The PDK used here is IHP SG13G2 with a modified .lib file: the timing, capacitance and power values were changed, while the .lef, .gds and wire RC files are unchanged. All results below are for the modified .lib, and differ from what the original PDK gives.

[src/rtl/motoro3_pkg.sv]
// Shared types and widths for the motoro3 line PWM drive.
package motoro3_pkg;

  localparam int unsigned StepW = 4;
  localparam int unsigned LenW  = 16;

  localparam logic [LenW-1:0] PwmPeriodDefault = 16'd1000;

  typedef enum logic [1:0] {
    StIdle,
    StSettle,
    StLoad,
    StRun
  } state_e;

endpackage

[src/rtl/motoro3_pwm_period_cnt.sv]
// PWM period counter: clock count within a period, period count within a step,
// the on-length compare and the period/step terminal-count flags.
module motoro3_pwm_period_cnt
  import motoro3_pkg::*;
#(
  parameter logic [LenW-1:0] PWM_PERIOD = PwmPeriodDefault
) (
  input  logic            clk,
  input  logic            nRst,
  input  logic            clr_i,
  input  logic            en_i,
  input  logic [LenW-1:0] pl_len_i,
  input  logic [LenW-1:0] sl_len_i,
  output logic            pwm_on_o,
  output logic            period_end_o,
  output logic            step_end_o
);

  logic [LenW-1:0] cnt_q;
  logic [LenW-1:0] per_cnt_q;

  assign pwm_on_o     = (cnt_q < pl_len_i);
  assign period_end_o = (cnt_q == PWM_PERIOD - 1'b1);
  // sl_len_i is never 0 while counting; zero-length steps skip RUN entirely.
  assign step_end_o   = period_end_o && (per_cnt_q == sl_len_i - 1'b1);

  always_ff @(posedge clk or negedge nRst) begin
    if (!nRst) begin
      cnt_q     <= '0;
      per_cnt_q <= '0;
    end else if (clr_i) begin
      cnt_q     <= '0;
      per_cnt_q <= '0;
    end else if (en_i) begin
      if (period_end_o) begin
        cnt_q     <= '0;
        per_cnt_q <= per_cnt_q + 1'b1;
      end else begin
        cnt_q <= cnt_q + 1'b1;
      end
    end
  end

endmodule

[src/rtl/motoro3_line_pwm_drive.sv]
// Walks lcStep through one electrical line, captures the calculator's plLen/slLen
// per step and emits the PWM waveform for that step.
module motoro3_line_pwm_drive
  import motoro3_pkg::*;
#(
  parameter logic [LenW-1:0]  PWM_PERIOD = PwmPeriodDefault,
  parameter logic [StepW-1:0] STEP_LAST  = 4'd15
) (
  input  logic             clk,
  input  logic             nRst,
  input  logic             start,
  input  logic             stop,
  input  logic             dirRev,
  input  logic             loopEn,
  input  logic [LenW-1:0]  plLen,
  input  logic [LenW-1:0]  slLen,
  output logic [StepW-1:0] lcStep,
  output logic             pwmOut,
  output logic             busy,
  output logic             stepDone,
  output logic             lineDone
);

  state_e          state_q;
  logic            dir_q;
  logic [LenW-1:0] pl_len_q;
  logic [LenW-1:0] sl_len_q;

  logic             pwm_on;
  logic             period_end;
  logic             step_end;
  logic             last_step;
  logic             advance;
  logic [StepW-1:0] first_step;
  logic [StepW-1:0] next_step;

  motoro3_pwm_period_cnt #(
    .PWM_PERIOD(PWM_PERIOD)
  ) u_period_cnt (
    .clk         (clk),
    .nRst        (nRst),
    .clr_i       (state_q == StLoad),
    .en_i        (state_q == StRun),
    .pl_len_i    (pl_len_q),
    .sl_len_i    (sl_len_q),
    .pwm_on_o    (pwm_on),
    .period_end_o(period_end),
    .step_end_o  (step_end)
  );

  always_comb begin
    first_step = dir_q ? STEP_LAST : '0;
    last_step  = dir_q ? (lcStep == '0) : (lcStep == STEP_LAST);
    next_step  = dir_q ? (lcStep - 1'b1) : (lcStep + 1'b1);
    // A zero-period step advances straight out of LOAD.
    advance    = ((state_q == StLoad) && (slLen == '0)) || ((state_q == StRun) && step_end);
  end

  assign busy = (state_q != StIdle);

  always_ff @(posedge clk or negedge nRst) begin
    if (!nRst) begin
      state_q  <= StIdle;
      dir_q    <= 1'b0;
      pl_len_q <= '0;
      sl_len_q <= '0;
      lcStep   <= '0;
      pwmOut   <= 1'b0;
      stepDone <= 1'b0;
      lineDone <= 1'b0;
    end else begin
      stepDone <= 1'b0;
      lineDone <= 1'b0;
      pwmOut   <= (state_q == StRun) && pwm_on;
      if (stop) begin
        state_q <= StIdle;
        lcStep  <= '0;
        pwmOut  <= 1'b0;
      end else begin
        unique case (state_q)
          StIdle: begin
            if (start) begin
              dir_q   <= dirRev;
              lcStep  <= dirRev ? STEP_LAST : '0;
              state_q <= StSettle;
            end
          end
          StSettle: state_q <= StLoad;
          StLoad: begin
            pl_len_q <= plLen;
            sl_len_q <= slLen;
            if (slLen != '0) state_q <= StRun;
          end
          StRun: begin
          end
          default: state_q <= StIdle;
        endcase
        if (advance) begin
          stepDone <= 1'b1;
          if (last_step) begin
            lineDone <= 1'b1;
            if (loopEn) begin
              lcStep  <= first_step;
              state_q <= StSettle;
            end else begin
              state_q <= StIdle;
            end
          end else begin
            lcStep  <= next_step;
            state_q <= StSettle;
          end
        end
      end
    end
  end

endmodule
[config.mk]
export PLATFORM = ihp-sg13g2
export DESIGN_NAME = motoro3_line_pwm_drive
export DESIGN_NICKNAME = d
export VERILOG_FILES = /design/src/rtl/motoro3_pkg.sv /design/src/rtl/motoro3_pwm_period_cnt.sv /design/src/rtl/motoro3_line_pwm_drive.sv
export SDC_FILE = /design/constraint.sdc
export NUM_CORES = 1
export LEC_CHECK = 0
export BUFFER_PORTS_ARGS = -buffer_cell sg13g2_buf_1
export CORE_MARGIN = 18
export CORE_UTILIZATION = 38
export DETAILED_ROUTE_END_ITERATION = 10
export LIB_FILES = /design/modified/sg13g2_stdcell_typ_1p20V_25C.lib
export PLACE_DENSITY = 0.54
export SLEW_MARGIN = 5
export SYNTH_ARGS = -nofsm -noshare
export SYNTH_HDL_FRONTEND = slang
export SYNTH_SLANG_ARGS = --single-unit
[constraint.sdc]
create_clock -name clk -period 2.79 [get_ports clk]
set_input_delay 0.1395 -clock clk [delete_from_list [all_inputs] [get_ports clk]]
set_output_delay 0.1395 -clock clk [all_outputs]
set_load 0.05 [all_outputs]
[ihp-sg13g2_excerpts/config.mk]
# From ihp-sg13g2/config.mk (excerpt)
# The design's config.mk overrides what is set with ?=.
export DONT_USE_CELLS += \
sg13g2_lgcp_1 \
sg13g2_sighold \
sg13g2_slgcp_1 \
sg13g2_dfrbp_2
export IO_PLACER_V ?= Metal2
export IO_PLACER_H ?= Metal3
export MIN_ROUTING_LAYER    ?= Metal2
export MAX_ROUTING_LAYER    ?= Metal5
[ihp-sg13g2_excerpts/tech.lef]
# From ihp-sg13g2/lef/sg13g2_tech.lef (excerpt)
LAYER Metal2
  TYPE ROUTING ;
  DIRECTION VERTICAL ;
  PITCH 0.48 ;
  WIDTH 0.20 ;
END Metal2
LAYER Metal3
  TYPE ROUTING ;
  DIRECTION HORIZONTAL ;
  PITCH 0.42 ;
  WIDTH 0.20 ;
END Metal3
LAYER Metal4
  TYPE ROUTING ;
  DIRECTION VERTICAL ;
  PITCH 0.48 ;
  WIDTH 0.20 ;
END Metal4
LAYER Metal5
  TYPE ROUTING ;
  DIRECTION HORIZONTAL ;
  PITCH 0.42 ;
  WIDTH 0.20 ;
END Metal5
# From ihp-sg13g2/lef/sg13g2_stdcell.lef (excerpt)
SITE CoreSite
  CLASS CORE ;
  SIZE 0.48 BY 3.78 ;
END CoreSite
[ihp-sg13g2_excerpts/setRC.tcl]
# From ihp-sg13g2/setRC.tcl (excerpt)
# kohm/um and pF/um, for estimates until the routed wires are extracted.
set_layer_rc -layer Metal2 -resistance 2.53519E-03 -capacitance 1.69121E-04
set_layer_rc -layer Metal3 -resistance 1.54329E-03 -capacitance 1.82832E-04
set_layer_rc -layer Metal4 -resistance 6.31424E-04 -capacitance 1.66454E-04
set_layer_rc -layer Metal5 -resistance 6.84051E-04 -capacitance 8.57431E-05
set_wire_rc -signal -resistance 2.07259E-03 -capacitance 1.73072E-04
set_wire_rc -clock -resistance 2.48603E-03 -capacitance 1.44812E-04
[ihp-sg13g2_excerpts/modified/cells.lib]
/* Modified .lib (not the original IHP SG13G2 values) */
/* Excerpt of the modified library that the flow read. Cells: for some kinds of gate, the type with
   the most total area after synthesis (run 1). Some cells of the worst setup path after layout (run
   1) are included. Some of that path's arcs have their delay table, with only the index points near
   the path's slews and loads. Where several tables fit an arc's edges, the slowest sets its delay;
   tables that set no delay on this path are left out. The other tables are samples, cut to their
   first index points. Everything else is left out. */
/* /design/modified/sg13g2_stdcell_typ_1p20V_25C.lib (modified) */
library (sg13g2_stdcell_typ_1p20V_25C) {
  delay_model : table_lookup;
  capacitive_load_unit (1,pf);
  leakage_power_unit : "1pW";
  time_unit : "1ns";
  voltage_unit : "1V";
  input_threshold_pct_fall : 50;
  input_threshold_pct_rise : 50;
  nom_voltage : 1.2;
  output_threshold_pct_fall : 50;
  output_threshold_pct_rise : 50;
  slew_lower_threshold_pct_fall : 20;
  slew_lower_threshold_pct_rise : 20;
  slew_upper_threshold_pct_fall : 80;
  slew_upper_threshold_pct_rise : 80;
  power_lut_template (POWER_7x7ds1) {
    variable_1 : input_transition_time;
    variable_2 : total_output_net_capacitance;
  }
  lu_table_template (TIMING_DELAY_7x7ds1) {
    variable_1 : input_net_transition;
    variable_2 : total_output_net_capacitance;
  }
  power_lut_template (passive_POWER_7x1ds1) {
    variable_1 : input_transition_time;
  }
  cell (sg13g2_a21oi_1) {
    area : 9.072;
    cell_leakage_power : 299.93;
    pin (Y) {
      direction : "output";
      function : "!((A1*A2)+B1)";
    }
    pin (A1) {
      direction : "input";
      capacitance : 0.00286322;
    }
    pin (A2) {
      direction : "input";
      capacitance : 0.00289702;
    }
    pin (B1) {
      direction : "input";
      capacitance : 0.00273438;
    }
  }
  cell (sg13g2_a221oi_1) {
    area : 14.5152;
    pin (Y) {
      direction : "output";
      function : "!((A1*A2)+(B1*B2)+C1)";
      timing () {
        related_pin : "B2";
        timing_sense : negative_unate;
        timing_type : combinational;
        when : "(A1 * !A2 * B1 * !C1)";
        cell_rise (TIMING_DELAY_7x7ds1) {
          index_1 ("0.0966, 0.174, 0.3294");
          index_2 ("0.001, 0.0234");
          values ( \
            "0.213939, 0.530016", \
            "0.247258, 0.572015", \
            "0.298393, 0.653103" \
          );
        }
      }
    }
    pin (A1) {
      direction : "input";
      capacitance : 0.00281822;
    }
    pin (A2) {
      direction : "input";
      capacitance : 0.00285235;
    }
    pin (B1) {
      direction : "input";
      capacitance : 0.0027783;
    }
    pin (B2) {
      direction : "input";
      capacitance : 0.00286956;
    }
    pin (C1) {
      direction : "input";
      capacitance : 0.0027131;
    }
  }
  cell (sg13g2_and2_1) {
    area : 9.072;
    cell_leakage_power : 324.76;
    pin (X) {
      direction : "output";
      function : "(A*B)";
      timing () {
        related_pin : "A";
        timing_sense : positive_unate;
        timing_type : combinational;
        cell_rise (TIMING_DELAY_7x7ds1) {
          index_1 ("0.0186, 0.0966");
          index_2 ("0.001, 0.0234");
          values ( \
            "0.110054, 0.224236", \
            "0.163489, 0.279287" \
          );
        }
      }
    }
    pin (A) {
      direction : "input";
      capacitance : 0.00256799;
    }
    pin (B) {
      direction : "input";
      capacitance : 0.00256148;
    }
  }
  cell (sg13g2_buf_8) {
    area : 23.5872;
    cell_leakage_power : 1523.92;
    pin (X) {
      direction : "output";
      function : "A";
      timing () {
        related_pin : "A";
        timing_sense : positive_unate;
        timing_type : combinational;
        cell_rise (TIMING_DELAY_7x7ds1) {
          index_1 ("0.0186, 0.0966, 0.174");
          index_2 ("0.001, 0.1872");
          values ( \
            "0.0938623, 0.216234", \
            "0.15738, 0.281728", \
            "0.198704, 0.32635" \
          );
        }
      }
    }
    pin (A) {
      direction : "input";
      capacitance : 0.00925104;
    }
  }
  cell (sg13g2_dfrbpq_1) {
    area : 48.9888;
    cell_leakage_power : 775.984;
    pin (Q) {
      direction : "output";
      function : "IQ";
      timing () {
        related_pin : "CLK";
        timing_sense : non_unate;
        timing_type : rising_edge;
        cell_fall (TIMING_DELAY_7x7ds1) {
          index_1 ("0.0186, 0.0966");
          index_2 ("0.001, 0.0234, 0.039");
          values ( \
            "0.219085, 0.296948, 0.346098", \
            "0.272489, 0.350531, 0.399876" \
          );
        }
      }
    }
    pin (CLK) {
      direction : "input";
      capacitance : 0.00301895;
      internal_power () {
        rise_power (passive_POWER_7x1ds1) {
          index_1 ("0.0186, 0.0966, 0.174");
          values ( \
            "0.00773276, 0.00746235, 0.00748083" \
          );
        }
      }
    }
    pin (D) {
      direction : "input";
      capacitance : 0.00154739;
    }
    pin (RESET_B) {
      direction : "input";
      capacitance : 0.00554446;
    }
    ff (IQ,IQN) {
      clear : "RESET_B'";
      clocked_on : "CLK";
      next_state : "D";
    }
  }
  cell (sg13g2_inv_1) {
    area : 5.4432;
    cell_leakage_power : 133.567;
    pin (Y) {
      direction : "output";
      function : "!(A)";
      timing () {
        related_pin : "A";
        timing_sense : negative_unate;
        timing_type : combinational;
        cell_rise (TIMING_DELAY_7x7ds1) {
          index_1 ("0.0186, 0.0966");
          index_2 ("0.001, 0.0234, 0.039");
          values ( \
            "0.0252946, 0.104423, 0.157609", \
            "0.0489951, 0.156676, 0.211981" \
          );
        }
      }
    }
    pin (A) {
      direction : "input";
      capacitance : 0.0026954;
    }
  }
  cell (sg13g2_mux2_1) {
    area : 18.144;
    cell_leakage_power : 549.336;
    pin (X) {
      direction : "output";
      function : "(!S*A0)+(S*A1)";
      timing () {
        related_pin : "A0";
        timing_sense : positive_unate;
        timing_type : combinational;
        cell_rise (TIMING_DELAY_7x7ds1) {
          index_1 ("0.0186, 0.0966");
          index_2 ("0.001, 0.0234, 0.039");
          values ( \
            "0.0839835, 0.159055, 0.206242", \
            "0.121735, 0.19716, 0.24445" \
          );
        }
      }
      internal_power () {
        related_pin : "S";
        rise_power (POWER_7x7ds1) {
          index_1 ("0.0186, 0.0966");
          index_2 ("0.001, 0.0234");
          values ( \
            "0.00816909, 0.00851163", \
            "0.00808689, 0.00841206" \
          );
        }
      }
    }
    pin (A0) {
      direction : "input";
      capacitance : 0.0035591;
    }
    pin (A1) {
      direction : "input";
      capacitance : 0.0036923;
    }
    pin (S) {
      direction : "input";
      capacitance : 0.0064644;
    }
  }
  cell (sg13g2_nand2_1) {
    area : 7.2576;
    cell_leakage_power : 176.303;
    pin (Y) {
      direction : "output";
      function : "!(A*B)";
    }
    pin (A) {
      direction : "input";
      capacitance : 0.00288593;
    }
    pin (B) {
      direction : "input";
      capacitance : 0.00297812;
    }
  }
  cell (sg13g2_nand4_1) {
    area : 10.8864;
    pin (Y) {
      direction : "output";
      function : "!(A*B*C*D)";
      timing () {
        related_pin : "A";
        timing_sense : negative_unate;
        timing_type : combinational;
        cell_fall (TIMING_DELAY_7x7ds1) {
          index_1 ("0.174, 0.3294, 0.6408");
          index_2 ("0.001, 0.0234");
          values ( \
            "0.110856, 0.329992", \
            "0.139591, 0.395478", \
            "0.18169, 0.499619" \
          );
        }
      }
    }
    pin (A) {
      direction : "input";
      capacitance : 0.00287103;
    }
    pin (B) {
      direction : "input";
      capacitance : 0.00301034;
    }
    pin (C) {
      direction : "input";
      capacitance : 0.00302907;
    }
    pin (D) {
      direction : "input";
      capacitance : 0.00299934;
    }
  }
  cell (sg13g2_nor2_1) {
    area : 7.2576;
    cell_leakage_power : 167.505;
    pin (Y) {
      direction : "output";
      function : "!(A+B)";
      internal_power () {
        related_pin : "B";
        rise_power (POWER_7x7ds1) {
          index_1 ("0.0186, 0.0966");
          index_2 ("0.001, 0.0234, 0.039");
          values ( \
            "0.00244761, 0.00290542, 0.00290816", \
            "0.00235621, 0.00262787, 0.00266679" \
          );
        }
      }
    }
    pin (A) {
      direction : "input";
      capacitance : 0.00279743;
    }
    pin (B) {
      direction : "input";
      capacitance : 0.00268554;
    }
  }
  cell (sg13g2_nor4_2) {
    area : 21.7728;
    pin (Y) {
      direction : "output";
      function : "!(A+B+C+D)";
      timing () {
        related_pin : "A";
        timing_sense : negative_unate;
        timing_type : combinational;
        cell_rise (TIMING_DELAY_7x7ds1) {
          index_1 ("0.0966, 0.174");
          index_2 ("0.001, 0.0468, 0.078");
          values ( \
            "0.125727, 0.37915, 0.549389", \
            "0.141049, 0.397122, 0.567554" \
          );
        }
      }
    }
    pin (A) {
      direction : "input";
      capacitance : 0.00529817;
    }
    pin (B) {
      direction : "input";
      capacitance : 0.00525979;
    }
    pin (C) {
      direction : "input";
      capacitance : 0.0052183;
    }
    pin (D) {
      direction : "input";
      capacitance : 0.00509125;
    }
  }
  cell (sg13g2_o21ai_1) {
    area : 9.072;
    cell_leakage_power : 219.087;
    pin (Y) {
      direction : "output";
      function : "!((A1+A2)*B1)";
      timing () {
        related_pin : "A2";
        timing_sense : negative_unate;
        timing_type : combinational;
        cell_fall (TIMING_DELAY_7x7ds1) {
          index_1 ("0.0186, 0.0966");
          index_2 ("0.0234, 0.039");
          values ( \
            "0.181795, 0.26909", \
            "0.229488, 0.31791" \
          );
        }
      }
    }
    pin (A1) {
      direction : "input";
      capacitance : 0.00316926;
    }
    pin (A2) {
      direction : "input";
      capacitance : 0.00314016;
    }
    pin (B1) {
      direction : "input";
      capacitance : 0.00301705;
    }
  }
  cell (sg13g2_or4_1) {
    area : 14.5152;
    pin (X) {
      direction : "output";
      function : "(A+B+C+D)";
      timing () {
        related_pin : "B";
        timing_sense : positive_unate;
        timing_type : combinational;
        cell_rise (TIMING_DELAY_7x7ds1) {
          index_1 ("0.174, 0.3294");
          index_2 ("0.001, 0.0234");
          values ( \
            "0.170575, 0.25784", \
            "0.22211, 0.312644" \
          );
        }
      }
    }
    pin (A) {
      direction : "input";
      capacitance : 0.00326069;
    }
    pin (B) {
      direction : "input";
      capacitance : 0.00314641;
    }
    pin (C) {
      direction : "input";
      capacitance : 0.00310513;
    }
    pin (D) {
      direction : "input";
      capacitance : 0.00300169;
    }
  }
  cell (sg13g2_or4_2) {
    area : 16.3296;
    cell_leakage_power : 255.127;
    pin (X) {
      direction : "output";
      function : "(A+B+C+D)";
    }
    pin (A) {
      direction : "input";
      capacitance : 0.00323558;
    }
    pin (B) {
      direction : "input";
      capacitance : 0.00314386;
    }
    pin (C) {
      direction : "input";
      capacitance : 0.00310401;
    }
    pin (D) {
      direction : "input";
      capacitance : 0.00299636;
    }
  }
  cell (sg13g2_xor2_1) {
    area : 14.5152;
    cell_leakage_power : 406.597;
    pin (X) {
      direction : "output";
      function : "(A^B)";
      timing () {
        related_pin : "B";
        timing_sense : positive_unate;
        timing_type : combinational;
        when : "!A";
        cell_fall (TIMING_DELAY_7x7ds1) {
          index_1 ("0.174, 0.3294");
          index_2 ("0.001, 0.0234");
          values ( \
            "0.149445, 0.221041", \
            "0.183195, 0.258285" \
          );
        }
      }
    }
    pin (A) {
      direction : "input";
      capacitance : 0.00735395;
    }
    pin (B) {
      direction : "input";
      capacitance : 0.00657358;
    }
  }
}
(results with the modified .lib)
Use of the excerpt's cells after synthesis (run 1):

Instances and area
* dfrbpq_1: number 74, area 3625.2 um^2
* mux2_1: number 34, area 616.9 um^2
* nor2_1: number 50, area 362.9 um^2
* xor2_1: number 20, area 290.3 um^2
* o21ai_1: number 31, area 281.2 um^2
* nand2_1: number 36, area 261.3 um^2
* nand4_1: number 18, area 196.0 um^2
* a21oi_1: number 19, area 172.4 um^2
* inv_1: number 31, area 168.7 um^2
* a221oi_1: number 11, area 159.7 um^2
* and2_1: number 13, area 117.9 um^2
* buf_8: number 5, area 117.9 um^2
* or4_2: number 2, area 32.7 um^2
* nor4_2: number 1, area 21.8 um^2
* or4_1: number 1, area 14.5 um^2
* types not in the excerpt (19): number 136, area 1433.1 um^2
* all cells: number 482, area 7872.4 um^2

Cell delays on the worst setup path of the routed design (run 1):

With extracted wires. A load is pins plus wire; the timer also models wire resistance, so a delay can differ from the table's value at that load.

* path kind: reg-to-reg
* clock arrival at the launching flip-flop: 0.5578 ns

Arcs
* dfrbpq_1: pins CLK to Q, transitions rise to fall, input wire delay 0.0000 ns, input slew 0.0570 ns, output load 0.0260 pF, arc delay 0.3314 ns
* nor4_2: pins A to Y, transitions fall to rise, input wire delay 0.0002 ns, input slew 0.1213 ns, output load 0.0379 pF, arc delay 0.3353 ns
* nand4_1: pins A to Y, transitions rise to fall, input wire delay 0.0008 ns, input slew 0.3370 ns, output load 0.0166 pF, arc delay 0.3194 ns
* xor2_1: pins B to X, transitions fall to fall, input wire delay 0.0001 ns, input slew 0.2779 ns, output load 0.0047 pF, arc delay 0.1842 ns
* a221oi_1: pins B1 to Y, transitions fall to rise, input wire delay 0.0000 ns, input slew 0.1002 ns, output load 0.0099 pF, arc delay 0.3209 ns
* or4_1: pins B to X, transitions rise to rise, input wire delay 0.0001 ns, input slew 0.2927 ns, output load 0.0052 pF, arc delay 0.2269 ns
* o21ai_1: pins A2 to Y, transitions rise to fall, input wire delay 0.0000 ns, input slew 0.0505 ns, output load 0.0288 pF, arc delay 0.2312 ns
* a221oi_1: pins B2 to Y, transitions fall to rise, input wire delay 0.0002 ns, input slew 0.2569 ns, output load 0.0040 pF, arc delay 0.3196 ns

* arrival: 2.8283 ns
* required time: 3.0972 ns
* slack: 0.2689 ns

(results with the modified .lib)
==> results of run 1 <==
## registers in the layout, indices dropped and copies added (netlist names)
register,cells
sl_len_q,16
state_q,2
u_period_cnt.per_cnt_q,16
pwmOut,1
lineDone,1
lcStep,4
u_period_cnt.cnt_q,16
pl_len_q,16
stepDone,1
dir_q,1
## metal layers
layer / track usage (%) / routed length (microns) / up-vias
Metal2: 14.9 / 7350 / 1646
Metal1: - / - / 1946
Metal3: 11.4 / 7090 / 42
Metal4: 0 / 138 / 0
Metal5: 0 / 0 / -
## cell families after synthesis
kind of cell,count (synthesis),synth area share [%]
and+or+nand+nor,204,23.5
DFF,74,46.0
AOI/OAI and AO/OA,77,10.2
buffers and inverters,62,6.66
muxes,35,8.09
xor gates and xnor gates,30,5.53
## power groups by stage
stage	logic (uW)	registers [uW]	clock network (uW)
after floorplan	350	1240	0
after global placement	423	1270	0
after detailed placement	428	1280	0
after CTS	452	1260	1020
final	451	1260	1000
after global routing	502	1280	1080
## cell usage after synthesis, drive strengths merged
| cell | number | area share [%] |
|---|---|---|
| a221oi | 11 | 2.0 |
| a22oi | 8 | 1.1 |
| nand2 | 36 | 3.3 |
| xor2 | 20 | 3.7 |
| nor2 | 50 | 4.6 |
| nor4 | 14 | 2.1 |
| or4 | 3 | 0.60 |
| nand3 | 17 | 2.0 |
| nor3 | 8 | 0.92 |
| o21ai | 31 | 3.6 |
| buf | 31 | 4.5 |
| or3 | 4 | 0.69 |
| and3 | 5 | 0.81 |
| nand3b | 2 | 0.32 |
| mux2 | 35 | 8.1 |
| xnor2 | 10 | 1.8 |
| nand4 | 18 | 2.5 |
| nor2b | 13 | 1.5 |
| a21oi | 19 | 2.2 |
| or2 | 2 | 0.23 |
| and2 | 13 | 1.5 |
| and4 | 4 | 0.74 |
| a21o | 8 | 1.3 |
| nand2b | 15 | 1.7 |
| dfrbpq | 74 | 46 |
| inv | 31 | 2.1 |
## layout make-up
type | instances | area (sq um) | area share, %
Sequential cell | 74 | 3630 | 38.1
Inverter | 31 | 169 | 1.77
Timing Repair Buffer | 118 | 1190 | 12.5
Multi-Input combinational cell | 346 | 3720 | 39.1
Clock buffer | 23 | 804 | 8.45
## worst paths after layout
path | start | to | slack (ns) | cells past startpoint
worst max-delay path | sl_len_q[0]$_DFFE_PN0P_ | state_q[0]$_DFFE_PN0P_ | 0.27 | 7
worst min-delay path | loopEn | state_q[0]$_DFFE_PN0P_ | 0.05 | 3
worst max register to register | sl_len_q[0]$_DFFE_PN0P_ | state_q[0]$_DFFE_PN0P_ | 0.27 | 7
worst min register to register | pl_len_q[0]$_DFFE_PN0P_ | pl_len_q[0]$_DFFE_PN0P_ | 0.45 | 1
max in group asynchronous | nRst | state_q[1]$_DFFE_PN0P_ | 1.01 | 5
min in group asynchronous | nRst | lcStep[2]$_DFF_PN0_ | 0.13 | 1
## through the flow
step	area, sq um	setup WS, ns	std cells	total power (uW)
2_1_floorplan	7870	0.635	482	1590
6_report	9510	0.269	592	2710
3_3_place_gp	8120	0.427	532	1700
5_1_grt	9510	0.00126	592	2850
4_1_cts	9510	0.279	592	2730
3_5_place_dp	8140	0.310	534	1710
## what timing repair did
action | CTS | global route
hold buffers | 35 | 0
endpoints found under the hold margin | 34 | 0
endpoints found under the setup margin | 0 | 1
## worst min-delay path, cell delays in order
cell and delay [ns]:
buf_1 0.11, a21oi_1 0.13, a221oi_1 0.15
==> run_results.csv, run 1 <==
group,metric,value,unit
grt,antenna_found_initial,0,
cells_and_area,areaGrowthSynthToFinish,20.8,%
clock_network,clkLatencyLatePin,0.57,ns
timing,setup_repair_after_global_routing_missed_its_margin,"false",
setup_path,required,3.10,ns
clock_network,clock_tree.root_cell,"buf_8",
clock_network,ctsHtreeMaxLevel,4,
setup_path,critical-path-top-cell-by-count,"a221oi_1",
clock_network,tritoncts,"built",
clock_network,cts.sink_count,74,
floorplan,start_util,39.2,%
synth,average_footprint_of_a_synthesized_cell,16.3,sq um
cells_and_area,final_layout_size_suffix_gt1_share,5.41,%
detailed_routing,final_antenna_net_count,0,
synth,syn_area,7870,sq um
grt,maximum_number_of_pins_on_one_net_before_global_route_repair,17,
grt,grt.total_usage,6.50,%
power,comb_power_share,16.6,%
synth,yosysSeqAreaShare,46.0,%
detailed_routing,routed_wl,14.6,mm
setup_path,worst_path_dominant_cell_family,"simple AND/OR/NAND/NOR gates",
power,power.net_switching,712,uW
setup_path,critical_path.startpoint_type,"register",
detailed_routing,detail_route.first_pass.iterations,4,
synth,synthesis.nets,520,
setup_path,crit_slowest_cell,"nor4_2",
placement,dpl.hpwl,10.9,mm
timing,drv_fanout,1,
setup_path,timing.critical_path.slowest_cell_delay,0.34,ns
power,power.switching_fraction,26.3,%
setup_path,critical_path.endpoint_type,"register",
cells_and_area,final_core_util,47.4,%
timing,layout_worst_path_cycle_share,90.4,%
grt,grt-ovfl-total,0,
timing,setup_skew_after_layout,0.0249,ns
floorplan,floorplan.io_pins,46,
run_status,run_status,"finished, violations left",
setup_path,critical_path_arrival,2.83,ns
clock_network,maximum_buffer_depth_of_the_clock_tree,2,
run,maxCapViolCount,0,
setup_path,cp.buffers_inverters,0,
setup_path,critPathMaxFanout,7,
clock_network,post_cts_resized,0,
clock_network,clkTransAtPathRegs,0.06,ns
timing,period_minus_slack,2.52,ns
floorplan,floorplan.tapcells,0,
cells_and_area,layout_common_cells,"81 x buf_1, 74 x dfrbpq_1, 50 x nor2_1, 36 x nand2_1, 35 x dlygate4sd3_1",
timing,finalHoldViolCount,0,
timing,final.hold.worst_slack,0.0534,ns
timing,achievable-frequency,0.397,GHz
timing,report.final.slew_viol_count,0,
min_path,min-delay-path-class,"primary input to register",
timing,setup_viol,0,
grt,grt_pass1_wl,23.8,mm
power,seq_power_share,46.4,%
floorplan,floorplan.rows,37,
run_status,violations_in_the_final_reports,"max-fanout violations",
power,vdd_drop_max,2.73,mV
floorplan,design.core.area,20100,sq um
detailed_routing,drc,0,
synth,synth_cell_type_count,34,
placement,numPortBuffers,45,
detailed_routing,drtIter0Drc,163,
setup_path,critPathKind,"register to register",
cells_and_area,final_common_cell,"buf_1",
synth,synthesis.instances,482,
synth,synth-seq-cells,74,
timing,timing.slew.headroom,82.8,%
power,clock_power_share,37.0,%
floorplan,floorplan.die.width,180,microns
power,intPower,2000,uW
power,cellLeakagePower,1.06,uW
synth,yosysWarningCount,1,
detailed_routing,wire_per_inst,24.6,microns
cells_and_area,layout.nets,626,
placement,gp_congestion,0.501,
timing,setup_total_negative_slack,0,ns
clock_network,cts.repair_timing.setup_buffer_count,0,
detailed_routing,via_count,3634,
grt,first_global_vias,3841,
clock_network,numCtsBuffers,17,
floorplan,die-height,180,microns
floorplan,fp.dieArea,32400,sq um
detailed_routing,viasPerCell,6.14,
cells_and_area,diodes,0,
power,p_per_area,285,nW/um^2
setup_path,critical_path.cell_chain,"nor4_2, nand4_1, xor2_1, a221oi_1, or4_1, o21ai_1, a221oi_1",
timing,slew_worst_pin,0.432,ns
cells_and_area,fill_cells,1200,
Power figures use the tool's default switching activity.
==> run 2: changes to the inputs <==
HOLD_SLACK_MARGIN = 0.12   (was not set)
(results with the modified .lib)
==> run_results.csv, run 2 (synthesized netlist as in run 1, its figures left out) <==
group,metric,value,unit
clock_network,tritoncts,"built",
clock_network,ctsHtreeMaxLevel,4,
clock_network,clkLatencyLatePin,0.57,ns
setup_path,critical-path-top-cell-by-count,"a221oi_1",
clock_network,post_cts_resized,0,
floorplan,die-height,180,microns
setup_path,critical_path.cell_chain,"nor4_2, nand4_1, xor2_1, a221oi_1, or4_1, o21ai_1, a221oi_1",
clock_network,clock_tree.root_cell,"buf_8",
timing,period_minus_slack,2.52,ns
floorplan,floorplan.die.width,180,microns
detailed_routing,routed_wl,14.6,mm
timing,drv_fanout,1,
grt,antenna_found_initial,0,
placement,detailedPlace.worstSlack,0.310,ns
run_status,run_status,"finished, violations left",
cells_and_area,multi_input_area,3720,sq um
clock_network,maximum_buffer_depth_of_the_clock_tree,2,
grt,grt-ovfl-total,0,
cells_and_area,final_layout_size_suffix_gt1_share,5.39,%
floorplan,floorplan.rows,37,
run_status,violations_in_the_final_reports,"max-fanout violations",
clock_network,cts.repair_timing.setup_buffer_count,0,
timing,setup_repair_after_global_routing_missed_its_margin,"false",
power,vdd_drop_max,2.73,mV
clock_network,numCtsBuffers,17,
setup_path,r2r_end,"state_q[0]$_DFFE_PN0P_",
grt,first_global_vias,3847,
detailed_routing,viasPerCell,6.13,
grt,grt_pass1_wl,23.8,mm
cells_and_area,register_area,3630,sq um
floorplan,fp.dieArea,32400,sq um
power,p_per_area,284,nW/um^2
clock_network,cts.sink_count,74,
setup_path,reg2reg_depth,7,
detailed_routing,via_count,3644,
setup_path,required,3.10,ns
setup_path,critPathMaxFanout,7,
timing,report.final.slew_viol_count,0,
detailed_routing,detailroute.wirelength.metal3,7.10,mm
setup_path,critical_path.startpoint_type,"register",
cells_and_area,diodes,0,
timing,setup_total_negative_slack,0,ns
detailed_routing,wl_metal4,140,microns
cells_and_area,final_common_cell,"buf_1",
setup_path,critPathKind,"register to register",
run,maxCapViolCount,0,
setup_path,critical_path_arrival,2.83,ns
grt,maximum_number_of_pins_on_one_net_before_global_route_repair,17,
setup_path,r2r_slack,0.27,ns
detailed_routing,detail_route.first_pass.iterations,4,
timing,setup_skew_after_layout,0.0249,ns
cells_and_area,final_cell_area,9550,sq um
cells_and_area,layout.nets,628,
min_path,min-delay-path-class,"primary input to asynchronous set/reset pin",
cells_and_area,fill_cells,1197,
timing,slew_worst_pin,0.433,ns
timing,timing.slew.headroom,82.7,%
cells_and_area,areaGrowthSynthToFinish,21.2,%
placement,gp_congestion,0.501,
clock_network,clkTransAtPathRegs,0.06,ns
cells_and_area,layout_common_cells,"81 x buf_1, 74 x dfrbpq_1, 50 x nor2_1, 37 x dlygate4sd3_1, 36 x nand2_1",
detailed_routing,drtIter0Drc,156,
setup_path,timing.rr.start,"sl_len_q[0]$_DFFE_PN0P_",
timing,final.hold.worst_slack,0.126,ns
placement,dpl.hpwl,10.9,mm
power,cellLeakagePower,1.06,uW
detailed_routing,metal2Wirelength,7.35,mm
setup_path,critical_path.endpoint_type,"register",
floorplan,start_util,39.2,%
floorplan,floorplan.tapcells,0,
detailed_routing,drc,0,
placement,dpl_cell_area,8140,sq um
floorplan,design.core.area,20100,sq um
timing,layout_worst_path_cycle_share,90.4,%
setup_path,crit_slowest_cell,"nor4_2",
timing,worst_slack,0.268,ns
timing,setup_viol,0,
detailed_routing,final_antenna_net_count,0,
grt,grt.total_usage,6.51,%
detailed_routing,wire_per_inst,24.6,microns
placement,numPortBuffers,45,
setup_path,timing.critical_path.slowest_cell_delay,0.34,ns
floorplan,floorplan.io_pins,46,
timing,achievable-frequency,0.397,GHz
timing,finalHoldViolCount,0,
## run 2: metal layers
metal / global-route usage (%) / share of wire, %
Metal3: 11.5 / 49
Metal5: 0 / 0
Metal2: 14.9 / 50
Metal4: 0 / 0.96
## run 2: critical path, delay by kind of cell, from the launching register on
kind | cells | cell delay, ns
compound gates | 3 | 0.87
xor+xnor | 1 | 0.18
flops | 1 | 0.33
simple gates | 3 | 0.89
## run 2: where the power goes
group | internal [uW] | switching (uW) | total, uW
logic | 240 | 214 | 454
registers | 1150 | 109 | 1260
clock network | 612 | 390 | 1000
## run 2: worst max path at each step
stage | startpoint | to | depth (start not counted)
2_1_floorplan | sl_len_q[1]$_DFFE_PN0P_ | lineDone$_DFF_PN0_ | 8
3_3_place_gp | sl_len_q[1]$_DFFE_PN0P_ | lcStep[3]$_DFF_PN0_ | 7
3_5_place_dp | nRst | u_period_cnt.cnt_q[14]$_DFFE_PN0P_ | 5
4_1_cts | sl_len_q[1]$_DFFE_PN0P_ | state_q[0]$_DFFE_PN0P_ | 7
5_1_grt | sl_len_q[0]$_DFFE_PN0P_ | state_q[0]$_DFFE_PN0P_ | 7
6_report | sl_len_q[0]$_DFFE_PN0P_ | state_q[0]$_DFFE_PN0P_ | 7
## run 2: what timing repair did
item                                    in CTS  in global routing
endpoints found under the setup margin       0                  1
endpoints found under the hold margin       35                  0
hold buffers                                37                  0
## run 2: cell type report
type | count | share of cell area, %
clock buffers | 23 | 8.42
flip-flops and latches | 74 | 38.0
repair buffers | 120 | 12.8
inverters | 31 | 1.77
multi-input cells | 346 | 39.0
## run 2: metrics by stage
step / instances / utilization, % / total power [uW]
after floorplan: 482 / - / 1590
after global placement: 532 / 40.5 / 1700
after detailed placement: 534 / 40.5 / 1710
after CTS: 594 / 47.6 / 2740
after global routing: 594 / 47.6 / 2860
final: 594 / 47.6 / 2710
==> run 3: changes to the inputs <==
REMOVE_ABC_BUFFERS = 1   (was not set)
(results with the modified .lib)
==> run_results.csv, run 3 (synthesized netlist as in run 1, its figures left out) <==
group,metric,value,unit
setup_path,r2r_slack,0.32,ns
setup_path,critPathMaxFanout,7,
clock_network,clock_tree.root_cell,"buf_8",
cells_and_area,layout.cells.non_filler,592,
setup_path,r2r_end,"lcStep[0]$_DFF_PN0_",
min_path,hp-start,"plLen[7]",
clock_network,clkLatencyLatePin,0.57,ns
detailed_routing,highest-signal-layer,"Metal4",
floorplan,start_util,39.2,%
min_path,holdPathEnd,"pl_len_q[7]$_DFFE_PN0P_",
power,design_power_total,2700,uW
setup_path,critPathKind,"register to register",
power,cellLeakagePower,1.07,uW
grt,antenna_found_initial,0,
setup_path,critical_path.endpoint_type,"register",
clock_network,clkTransAtPathRegs,0.06,ns
detailed_routing,via_count,3669,
floorplan,fp.dieArea,32400,sq um
setup_path,reg2reg_depth,8,
timing,setup_repair_after_global_routing_missed_its_margin,"false",
grt,maximum_number_of_pins_on_one_net_before_global_route_repair,17,
detailed_routing,wire_per_inst,24.0,microns
detailed_routing,routed_wl,14.2,mm
cells_and_area,layout.nets,626,
detailed_routing,final_antenna_net_count,0,
timing,layout_worst_path_cycle_share,88.7,%
timing,timing.slew.headroom,81.4,%
power,vdd_drop_max,4.07,mV
detailed_routing,detailroute.wirelength.metal3,6.97,mm
timing,achievable-frequency,0.404,GHz
cells_and_area,areaGrowthSynthToFinish,21.1,%
run_status,run_status,"finished, violations left",
run,maxCapViolCount,0,
floorplan,die-height,180,microns
timing,setup_skew_after_layout,0.0231,ns
setup_path,required,3.11,ns
grt,first_global_vias,3884,
min_path,min-delay-path-class,"primary input to register",
clock_network,numCtsBuffers,17,
floorplan,design.core.area,20100,sq um
grt,grt-ovfl-total,0,
timing,period_minus_slack,2.47,ns
detailed_routing,wl_metal4,222,microns
grt,grt.total_usage,6.27,%
timing,finalHoldViolCount,0,
floorplan,floorplan.io_pins,46,
timing,setup_viol,0,
detailed_routing,viasPerCell,6.20,
clock_network,cts.sink_count,74,
floorplan,floorplan.rows,37,
grt,grt_pass1_wl,23.4,mm
min_path,min_delay_path_depth,4,
cells_and_area,final_layout_size_suffix_gt1_share,6.08,%
timing,slew_worst_pin,0.466,ns
detailed_routing,metal2Wirelength,7.00,mm
run_status,violations_in_the_final_reports,"max-fanout violations",
clock_network,ctsHtreeMaxLevel,4,
timing,final.hold.worst_slack,0.434,ns
timing,report.final.slew_viol_count,0,
clock_network,post_cts_resized,0,
power,p_per_area,284,nW/um^2
clock_network,maximum_buffer_depth_of_the_clock_tree,2,
cells_and_area,layout_common_cells,"74 x dfrbpq_1, 74 x buf_1, 50 x nor2_1, 38 x dlygate4sd3_1, 36 x nand2_1",
floorplan,floorplan.tapcells,0,
setup_path,timing.rr.start,"sl_len_q[0]$_DFFE_PN0P_",
setup_path,critical_path.startpoint_type,"register",
placement,gp_congestion,0.497,
cells_and_area,diodes,0,
placement,numPortBuffers,45,
detailed_routing,drc,0,
detailed_routing,detail_route.first_pass.iterations,4,
timing,drv_fanout,1,
setup_path,critical_path_arrival,2.79,ns
placement,placedCellCount,530,
floorplan,floorplan.die.width,180,microns
detailed_routing,drtIter0Drc,139,
placement,dpl.hpwl,10.8,mm
clock_network,tritoncts,"built",
run 3: changes by cell type in the layout (fill, tap and decap cells not counted):
cell	previous run	this run
buf_2	7	12
dlygate4sd3_1	37	38
buf_8	2	1
buf_1	81	74
run 3: through the flow:
step | setup TNS [ns] | worst slack, ns | util, % | cell area [sq um]
after floorplan | -10.74 | -0.406 | - | 7520
after global placement | 0 | 0.417 | 40.4 | 8100
after detailed placement | 0 | 0.327 | 40.4 | 8100
after CTS | 0 | 0.285 | 47.4 | 9520
after global routing | 0 | 0.0321 | 47.5 | 9530
final | 0 | 0.315 | 47.5 | 9530
run 3: timing repair:
item,4_1_cts,5_1_grt
hold endpoints to repair,37,0
setup buffers,0,1
setup endpoints to repair,0,3
hold buffers,38,0
run 3: worst max-delay path, cell delays in order, from the launching register on:
cell and delay [ns]:
dfrbpq_1 0.33, nor4_2 0.31, and3_1 0.49, a221oi_1 0.23, nand3b_1 0.21, nand4_1 0.09
o21ai_1 0.09, buf_2 0.22, a221oi_1 0.25
run 3: worst max-delay path by stage:
| stage | slack (ns) | end | from | cells past startpoint |
|---|---|---|---|---|
| after floorplan | -0.41 | sl_len_q[0]$_DFFE_PN0P_ | state_q[1]$_DFFE_PN0P_ | 3 |
| after global placement | 0.42 | lcStep[3]$_DFF_PN0_ | sl_len_q[0]$_DFFE_PN0P_ | 7 |
| after detailed placement | 0.33 | lcStep[0]$_DFF_PN0_ | sl_len_q[1]$_DFFE_PN0P_ | 7 |
| after CTS | 0.28 | lcStep[0]$_DFF_PN0_ | sl_len_q[1]$_DFFE_PN0P_ | 7 |
| after global routing | 0.03 | u_period_cnt.per_cnt_q[8]$_DFFE_PN0P_ | u_period_cnt.cnt_q[7]$_DFFE_PN0P_ | 8 |
| final | 0.32 | lcStep[0]$_DFF_PN0_ | sl_len_q[0]$_DFFE_PN0P_ | 8 |
run 3: layout make-up:
cell class,count,area [sq um]
multi-input combinational,346,3720
fill,1162,10500
timing repair buffer,118,1210
clock buffer,23,804
inverter,31,169
sequential,74,3630
run 3: per-layer routing:
| metal | vias up | GRT usage (%) |
|---|---|---|
| Metal4 | 0 | 0 |
| Metal1 | 1949 | - |
| Metal5 | - | 0 |
| Metal3 | 54 | 11.0 |
| Metal2 | 1666 | 14.4 |
run 3: where the power goes:
| group | internal, uW | total (uW) | switching (uW) |
|---|---|---|---|
| clock | 611 | 996 | 384 |
| combinational | 239 | 453 | 213 |
| sequential | 1150 | 1250 | 106 |
| total | 2000 | 2700 | 703 |
